$ cat src/rtl/mxint8_block_quantizer_if.sv
// Stream interface for the MXINT8 block quantizer: FP32 beats in, one packed MX block out.
// The master side drives input beats and downstream ready; the slave side is the quantizer.
interface mxint8_block_quantizer_if #(
    parameter int BLOCK_SIZE  = 32,
    parameter int ELEM_WIDTH  = 8,
    parameter int SCALE_WIDTH = 8
);
    logic                             i_valid;
    logic                             o_ready;
    logic [31:0]                      i_float32;
    logic                             o_valid;
    logic                             i_ready;
    logic [SCALE_WIDTH-1:0]           o_scale;
    logic [BLOCK_SIZE*ELEM_WIDTH-1:0] o_mxint8_elements;
    logic                             o_nan;
    logic                             o_sat;

    modport master (
        output i_valid, i_float32, i_ready,
        input  o_ready, o_valid, o_scale, o_mxint8_elements, o_nan, o_sat
    );

    modport slave (
        input  i_valid, i_float32, i_ready,
        output o_ready, o_valid, o_scale, o_mxint8_elements, o_nan, o_sat
    );
endinterface

$ cat src/rtl/mxint8_block_quantizer.sv
// Streaming FP32 -> MXINT8 block quantizer: buffers a block, takes the max exponent as the
// shared E8M0 scale, then quantizes one element per cycle with round-to-nearest-even.
module mxint8_block_quantizer #(
    parameter int BLOCK_SIZE  = 32,
    parameter int ELEM_WIDTH  = 8,
    parameter int SCALE_WIDTH = 8
) (
    input  logic                    i_clk,
    input  logic                    i_rst,
    mxint8_block_quantizer_if.slave bus
);
    localparam int              CNT_W    = $clog2(BLOCK_SIZE);
    localparam logic [CNT_W-1:0] LAST_IDX = CNT_W'(BLOCK_SIZE - 1);

    typedef enum logic [1:0] {FILL, QUANT, OUT} state_t;

    state_t                           r_state;
    logic [CNT_W-1:0]                 r_cnt;
    logic [7:0]                       r_maxExp;
    logic                             r_nan;
    logic                             r_sat;
    logic                             r_ready;
    logic                             r_valid;
    logic [BLOCK_SIZE*ELEM_WIDTH-1:0] r_elems;
    logic [31:0]                      r_mem [BLOCK_SIZE];

    logic                  w_accept;
    logic [7:0]            w_inExp;
    logic [31:0]           w_word;
    logic [7:0]            w_exp;
    logic [23:0]           w_mant;
    logic [8:0]            w_diff;
    logic [8:0]            w_shiftFull;
    logic [4:0]            w_shift;
    logic [55:0]           w_ext;
    logic                  w_guard;
    logic                  w_sticky;
    logic                  w_inc;
    logic [23:0]           w_magRound;
    logic                  w_clamp;
    logic                  w_zero;
    logic [ELEM_WIDTH-1:0] w_mag;
    logic [ELEM_WIDTH-1:0] w_elem;

    assign w_accept = r_ready && bus.i_valid;
    assign w_inExp  = bus.i_float32[30:23];

    // Element value relative to the block scale is m * 2^-(d+17); the low 32 bits of w_ext
    // hold what was shifted out, so guard and sticky come straight from them.
    assign w_word      = r_mem[r_cnt];
    assign w_exp       = w_word[30:23];
    assign w_mant      = {1'b1, w_word[22:0]};
    assign w_diff      = {1'b0, r_maxExp} - {1'b0, w_exp};
    assign w_shiftFull = w_diff + 9'd17;
    assign w_shift     = (w_shiftFull > 9'd31) ? 5'd31 : w_shiftFull[4:0];
    assign w_ext       = {w_mant, 32'd0} >> w_shift;
    assign w_guard     = w_ext[31];
    assign w_sticky    = |w_ext[30:0];
    assign w_inc       = w_guard && (w_sticky || w_ext[32]);
    assign w_magRound  = w_ext[55:32] + {23'd0, w_inc};
    assign w_clamp     = (w_magRound > 24'd127) && !w_zero;
    assign w_zero      = (w_exp == 8'd0) || r_nan;
    assign w_mag       = (w_magRound > 24'd127) ? ELEM_WIDTH'(127) : w_magRound[ELEM_WIDTH-1:0];
    assign w_elem      = w_zero ? '0 : (w_word[31] ? -w_mag : w_mag);

    always_ff @(posedge i_clk) begin
        if (!i_rst && w_accept) begin
            r_mem[r_cnt] <= bus.i_float32;
        end
    end

    always_ff @(posedge i_clk) begin
        if (i_rst) begin
            r_state  <= FILL;
            r_cnt    <= '0;
            r_maxExp <= '0;
            r_nan    <= 1'b0;
            r_sat    <= 1'b0;
            r_ready  <= 1'b1;
            r_valid  <= 1'b0;
            r_elems  <= '0;
        end else begin
            case (r_state)
                FILL: begin
                    if (w_accept) begin
                        if (w_inExp > r_maxExp) begin
                            r_maxExp <= w_inExp;
                        end
                        if (w_inExp == 8'hFF) begin
                            r_nan <= 1'b1;
                        end
                        if (r_cnt == LAST_IDX) begin
                            r_state <= QUANT;
                            r_cnt   <= '0;
                            r_ready <= 1'b0;
                        end else begin
                            r_cnt <= r_cnt + 1'b1;
                        end
                    end
                end
                QUANT: begin
                    r_elems[r_cnt*ELEM_WIDTH +: ELEM_WIDTH] <= w_elem;
                    r_sat <= r_sat || w_clamp;
                    if (r_cnt == LAST_IDX) begin
                        r_state <= OUT;
                        r_cnt   <= '0;
                        r_valid <= 1'b1;
                    end else begin
                        r_cnt <= r_cnt + 1'b1;
                    end
                end
                OUT: begin
                    if (bus.i_ready) begin
                        r_state  <= FILL;
                        r_valid  <= 1'b0;
                        r_ready  <= 1'b1;
                        r_maxExp <= '0;
                        r_nan    <= 1'b0;
                        r_sat    <= 1'b0;
                        r_elems  <= '0;
                    end
                end
                default: begin
                    r_state <= FILL;
                    r_ready <= 1'b1;
                    r_valid <= 1'b0;
                end
            endcase
        end
    end

    // Data outputs read as zero whenever no block is being presented.
    assign bus.o_ready           = r_ready;
    assign bus.o_valid           = r_valid;
    assign bus.o_scale           = r_valid ? (r_nan ? '1 : SCALE_WIDTH'(r_maxExp)) : '0;
    assign bus.o_mxint8_elements = r_valid ? r_elems : '0;
    assign bus.o_nan             = r_valid && r_nan;
    assign bus.o_sat             = r_valid && r_sat;
endmodule

$ cat src/flat_wrapper.sv
// flat-port wrapper written by rule: the top's interface ports become plain ports
module mxint8_block_quantizer_flat 
#(
    parameter int BLOCK_SIZE  = 32,
    parameter int ELEM_WIDTH  = 8,
    parameter int SCALE_WIDTH = 8
)
  (i_clk, i_rst, bus_i_valid, bus_i_float32, bus_i_ready, bus_o_ready, bus_o_valid, bus_o_scale, bus_o_mxint8_elements, bus_o_nan, bus_o_sat);
  mxint8_block_quantizer_if #(.BLOCK_SIZE(BLOCK_SIZE), .ELEM_WIDTH(ELEM_WIDTH), .SCALE_WIDTH(SCALE_WIDTH)) bus_i ();
  input  logic i_clk;
  input  logic i_rst;
  input wire logic [$bits(bus_i.i_valid)-1:0] bus_i_valid;
  input wire logic [$bits(bus_i.i_float32)-1:0] bus_i_float32;
  input wire logic [$bits(bus_i.i_ready)-1:0] bus_i_ready;
  output wire logic [$bits(bus_i.o_ready)-1:0] bus_o_ready;
  output wire logic [$bits(bus_i.o_valid)-1:0] bus_o_valid;
  output wire logic [$bits(bus_i.o_scale)-1:0] bus_o_scale;
  output wire logic [$bits(bus_i.o_mxint8_elements)-1:0] bus_o_mxint8_elements;
  output wire logic [$bits(bus_i.o_nan)-1:0] bus_o_nan;
  output wire logic [$bits(bus_i.o_sat)-1:0] bus_o_sat;
  assign bus_i.i_valid = bus_i_valid;
  assign bus_i.i_float32 = bus_i_float32;
  assign bus_i.i_ready = bus_i_ready;
  assign bus_o_ready = bus_i.o_ready;
  assign bus_o_valid = bus_i.o_valid;
  assign bus_o_scale = bus_i.o_scale;
  assign bus_o_mxint8_elements = bus_i.o_mxint8_elements;
  assign bus_o_nan = bus_i.o_nan;
  assign bus_o_sat = bus_i.o_sat;
  mxint8_block_quantizer #(.BLOCK_SIZE(BLOCK_SIZE), .ELEM_WIDTH(ELEM_WIDTH), .SCALE_WIDTH(SCALE_WIDTH)) u_core (.i_clk(i_clk), .i_rst(i_rst), .bus(bus_i));
endmodule
$ cat config.mk
export PLATFORM = ihp-sg13g2
export DESIGN_NAME = mxint8_block_quantizer_flat
export DESIGN_NICKNAME = d
export VERILOG_FILES = /design/src/rtl/mxint8_block_quantizer_if.sv /design/src/rtl/mxint8_block_quantizer.sv /design/src/flat_wrapper.sv
export SDC_FILE = /design/constraint.sdc
export NUM_CORES = 2
export LEC_CHECK = 0
export BUFFER_PORTS_ARGS = -buffer_cell sg13g2_buf_2
export CAP_MARGIN = 30
export CELL_PAD_IN_SITES_DETAIL_PLACEMENT = 1
export CELL_PAD_IN_SITES_GLOBAL_PLACEMENT = 1
export CORE_AREA = 18 18 517 520
export CTS_BUF_LIST = sg13g2_buf_4 sg13g2_buf_8
export CTS_CLUSTER_SIZE = 4
export DETAILED_ROUTE_END_ITERATION = 10
export DIE_AREA = 0 0 535 538
export PLACE_DENSITY_LB_ADDON = 0.1
export SLEW_MARGIN = 25
export SYNTH_ARGS = -nofsm -noshare
export SYNTH_HDL_FRONTEND = slang
export SYNTH_SLANG_ARGS = --single-unit
$ cat constraint.sdc
create_clock -name i_clk -period 3.5 [get_ports i_clk]
set_input_delay 0.525 -clock i_clk [delete_from_list [all_inputs] [get_ports i_clk]]
set_output_delay 0.525 -clock i_clk [all_outputs]
set_load 0.005 [all_outputs]
==> impl_summary.txt <==
----------------------------------------------------
[Run]
  # Max-Cap Violations ... 0

[Clocking]
  Clock sink count ... between 1k and 1.5k
  Root buffer cell ... sg13g2_buf_8
  Skew-Pair Late Insertion Delay ... between 500 and 600 ps
  Level count of the clock H-tree ... 6
  Number of CTS-inserted buffers ... 407
  TritonCTS clock tree ... done
  CTS Buffer Depth ... 4
  Clock Pin Slew Worst Setup and Hold Paths ... about 20 ps

[Power]
  Power per Cell Area ... between 200 and 300 mW/mm^2
  Worst VDD drop ... ~7.2 mV
  Leakage ... 6.56 uW

[STA]
  Final number of max-transition violations ... 0
  Final period util ... 128%
  Min setup slack post-route ... -982 ps
  Number of failing setup endpoints in the final timing report ... roughly 260
  Maximum operating frequency ... around 220 MHz
  Slew at the pin closest to its max-slew limit ... 1130 ps
  Max-fanout violation count ... 1
  Post-route setup TNS ... -232,450 ps
  RSZ-0062 raised after global routing ... true
  Crit path time final ... 4480 ps
  Max-slew headroom at the worst pin ... between 50 and 60%
  Final Skew ... approximately 25 ps
  Final hold violation count ... 0

[Final layout]
  Fin nets ... between 8k and 9k
  Fill count ... 14.9k
  Sequential Area ... around 0.064 sq mm
  Layout cell share with drive strength beyond 1 ... between 10% and 20%
  Most frequent cells in the layout ... sg13g2_tiehi, sg13g2_dfrbpq_1, sg13g2_mux2_1
  Final cell count without fillers ... about 8.1k
  Antenna diode instance count ... 0
  Most common cell after layout, fill and taps aside ... sg13g2_tiehi
  Area occupied by multi-input gates ... around 0.048 sq mm
  Layout area overhead ... 24.7%
  Fraction of the core area covered by cells at the end of the flow ... between 50% and 60%

[Logic synthesis]
  Ys flop type ... sg13g2_dfrbpq_1
  Ys Warns ... 1
  Syn Area/Cell ... between 20 and 25 sq um
  Portion of synthesized cell area occupied by the leading cell type ... between 50% and 60%
  Post-Synthesis Cells ... between 5k and 6k
  Cell type with the largest total area after synthesis ... sg13g2_dfrbpq_1
  Synth unique cells ... 43
  Fraction of the yosys area taken by sequential cells ... between 50% and 60%
  Synth Cell Area ... between 0.1 and 0.15 sq mm
  Leading post-synthesis cells by cell area ... sg13g2_dfrbpq_1, sg13g2_mux2_1, sg13g2_mux4_1
  Count of state elements after synthesis ... between 1k and 1.5k

[Die]
  Boundary Pins ... around 300
  Total number of placement rows ... around 130
  Overall die height ... about 540 um
  Die Outline Area ... between 0.2 and 0.3 sq mm
  Initial standard-cell utilization of the core ... a little under half
  Well-tap cell count ... 0
  Horizontal die dimension ... 535 um
  Core outline area ... about 0.25 sq mm

[GRT]
  GRT Metal4 Usage ... 0.477%
  Maximum number of pins on one net before global-route repair ... 17
  Metal3 global-route usage ... 21.1%
  Antenna violations before repair ... 1
  Most Crowded Layer GR ... Metal2
  Total global routing overflow ... 0
  Metal2 Use GR ... 30.1%
  Wire length of the first global-routing pass ... around 420,000 um
  Via count of the first global-routing pass ... 51.9k
  Overall global routing resource usage ... between 10% and 20%

[Drt]
  Antenna Violating Nets Remaining ... 0
  Vias post-DR ... 48.1k
  Detailed router's first-iteration violation count ... between 2k and 2.5k
  Remaining DRCs ... 0
  Routed via count divided by cell count ... 5.95
  Routed length per instance ... approximately 36 um
  Final WL ... ~290,000 um
  Drt first pass iters ... 5

[Worst setup path]
  Delay of the slowest cell on the worst path ... 290 ps
  Minimum setup slack among reg-to-reg paths ... -980 ps
  Arrival time worst endpoint ... 4850 ps
  Crit-path max FO ... 8
  Endpoint type of the worst setup path ... register
  Most frequent cell on the critical path ... sg13g2_buf_8
  Data required time at the worst endpoint ... between 3000 and 4000 ps
  Start-to-end type of the worst setup path ... register to register
  Startpoint type of the worst setup path ... register
  Worst path slowest cell ... sg13g2_nor4_2

[Placed design]
  Count of buffers inserted at the top-level ports ... approximately 300
  HPWL after detailed placement ... 220,000 um
  GP Congestion ... about 0.54
  Number of placed instances, taps included ... 7,582
  Post-Place Setup Slack ... -1220 ps

[Status]
  Status ... finished with violations
  Failing checks ... max-fanout violations, negative setup slack

[Hold path]
  Path category of the worst min-delay check ... input port to register

----------------------------------------------------
[layer usage]
layer / vias up / share of wire, % / routed length [um]
Metal5: - / 0.037 / 107
Metal4: 19 / 2.9 / 8320
Metal1: 24400 / - / -
Metal3: 813 / 46 / 133000
Metal2: 22900 / 51 / 149000
[synthesized netlist by cell type (all sizes together), types with 29 or more instances]
master / instances
nor2: 188
nand4: 33
nor4: 40
and2: 325
o21ai: 340
a21oi: 96
nor3: 46
buf: 666
and3: 48
a21o: 70
nand2b: 30
nand2: 247
a22oi: 30
nor2b: 29
nand3: 233
mux2: 1134
or2: 48
dfrbpq: 1304
a221oi: 37
mux4: 253
inv: 58
[metrics by stage]
step                total power, uW  hold slack, ps  area (sq um)
floorplan                     25600             261        128000
global placement              27800             273        136000
detailed placement            27900             281        136000
CTS                           42300             136        147000
global route                  44000             120        148000
finish                        42700             239        148000
[where the power goes]
part / total [uW] / switching, uW / internal (uW)
registers: 21500 / 277 / 21300
logic: 7440 / 3570 / 3870
clock network: 13800 / 4860 / 8880
total: 42700 / 8710 / 34000
[path summary, 6_finish.rpt]
kind / start / end / cells past startpoint
setup / recovery: register / u_core.r_elems[225] / 34
hold / removal: bus_i_float32[22] / u_core.r_mem[21][22] / 2
setup reg to reg: register / u_core.r_elems[225] / 34
hold reg to reg: u_core.r_elems[143] / u_core.r_elems[143] / 2
[cell families (layout without fill, tap and decap cells)]
| logic type | Yosys count | after routing | synth area share, % |
|---|---|---|---|
| flops | 1304 | 1304 | 53.8 |
| other cells | 1 | 1304 | 0.00611 |
| mux | 1387 | 1387 | 25.4 |
| xor+xnor | 27 | 27 | 0.330 |
| simple gates | 1299 | 1299 | 9.79 |
| compound gates | 573 | 573 | 4.83 |
| buf+inv | 724 | 2193 | 5.82 |
[worst max-delay path, delay by kind of cell, from the launching register on]
kind                   cells  cell delay (ps)
DFF                        1              220
and+or+nand+nor           11             1540
AOI/OAI and AO/OA          7              820
muxes                      1              160
buffers and inverters     15             1570
[flip-flops by register name (all words and copies together), names as in the netlist, named ones only]
name                flops
u_core.bus.o_ready      1
u_core.bus.o_valid      1
u_core.r_cnt            5
u_core.r_elems        256
u_core.r_maxExp         8
u_core.r_mem         1024
u_core.r_nan            1
u_core.r_sat            1
u_core.r_state          2
[final cells by class]
type | count | share of cell area [%]
Sequential cell | 1304 | 43.1
Multi-Input combinational cell | 3286 | 32.6
Timing Repair Buffer | 1706 | 10.9
Clock buffer | 425 | 6.77
Tie cell | 1304 | 6.39
Inverter | 58 | 0.228
Clock inverter | 4 | 0.0147
[timing repair]
action                                  in CTS  in global routing
pin swaps                                  171                 84
gates resized for setup                    132                 71
endpoints found under the setup margin     257                257
hold buffers                                 0                  0
setup buffers                               45                 40
No activity file was read; power rests on OpenSTA's default activity.
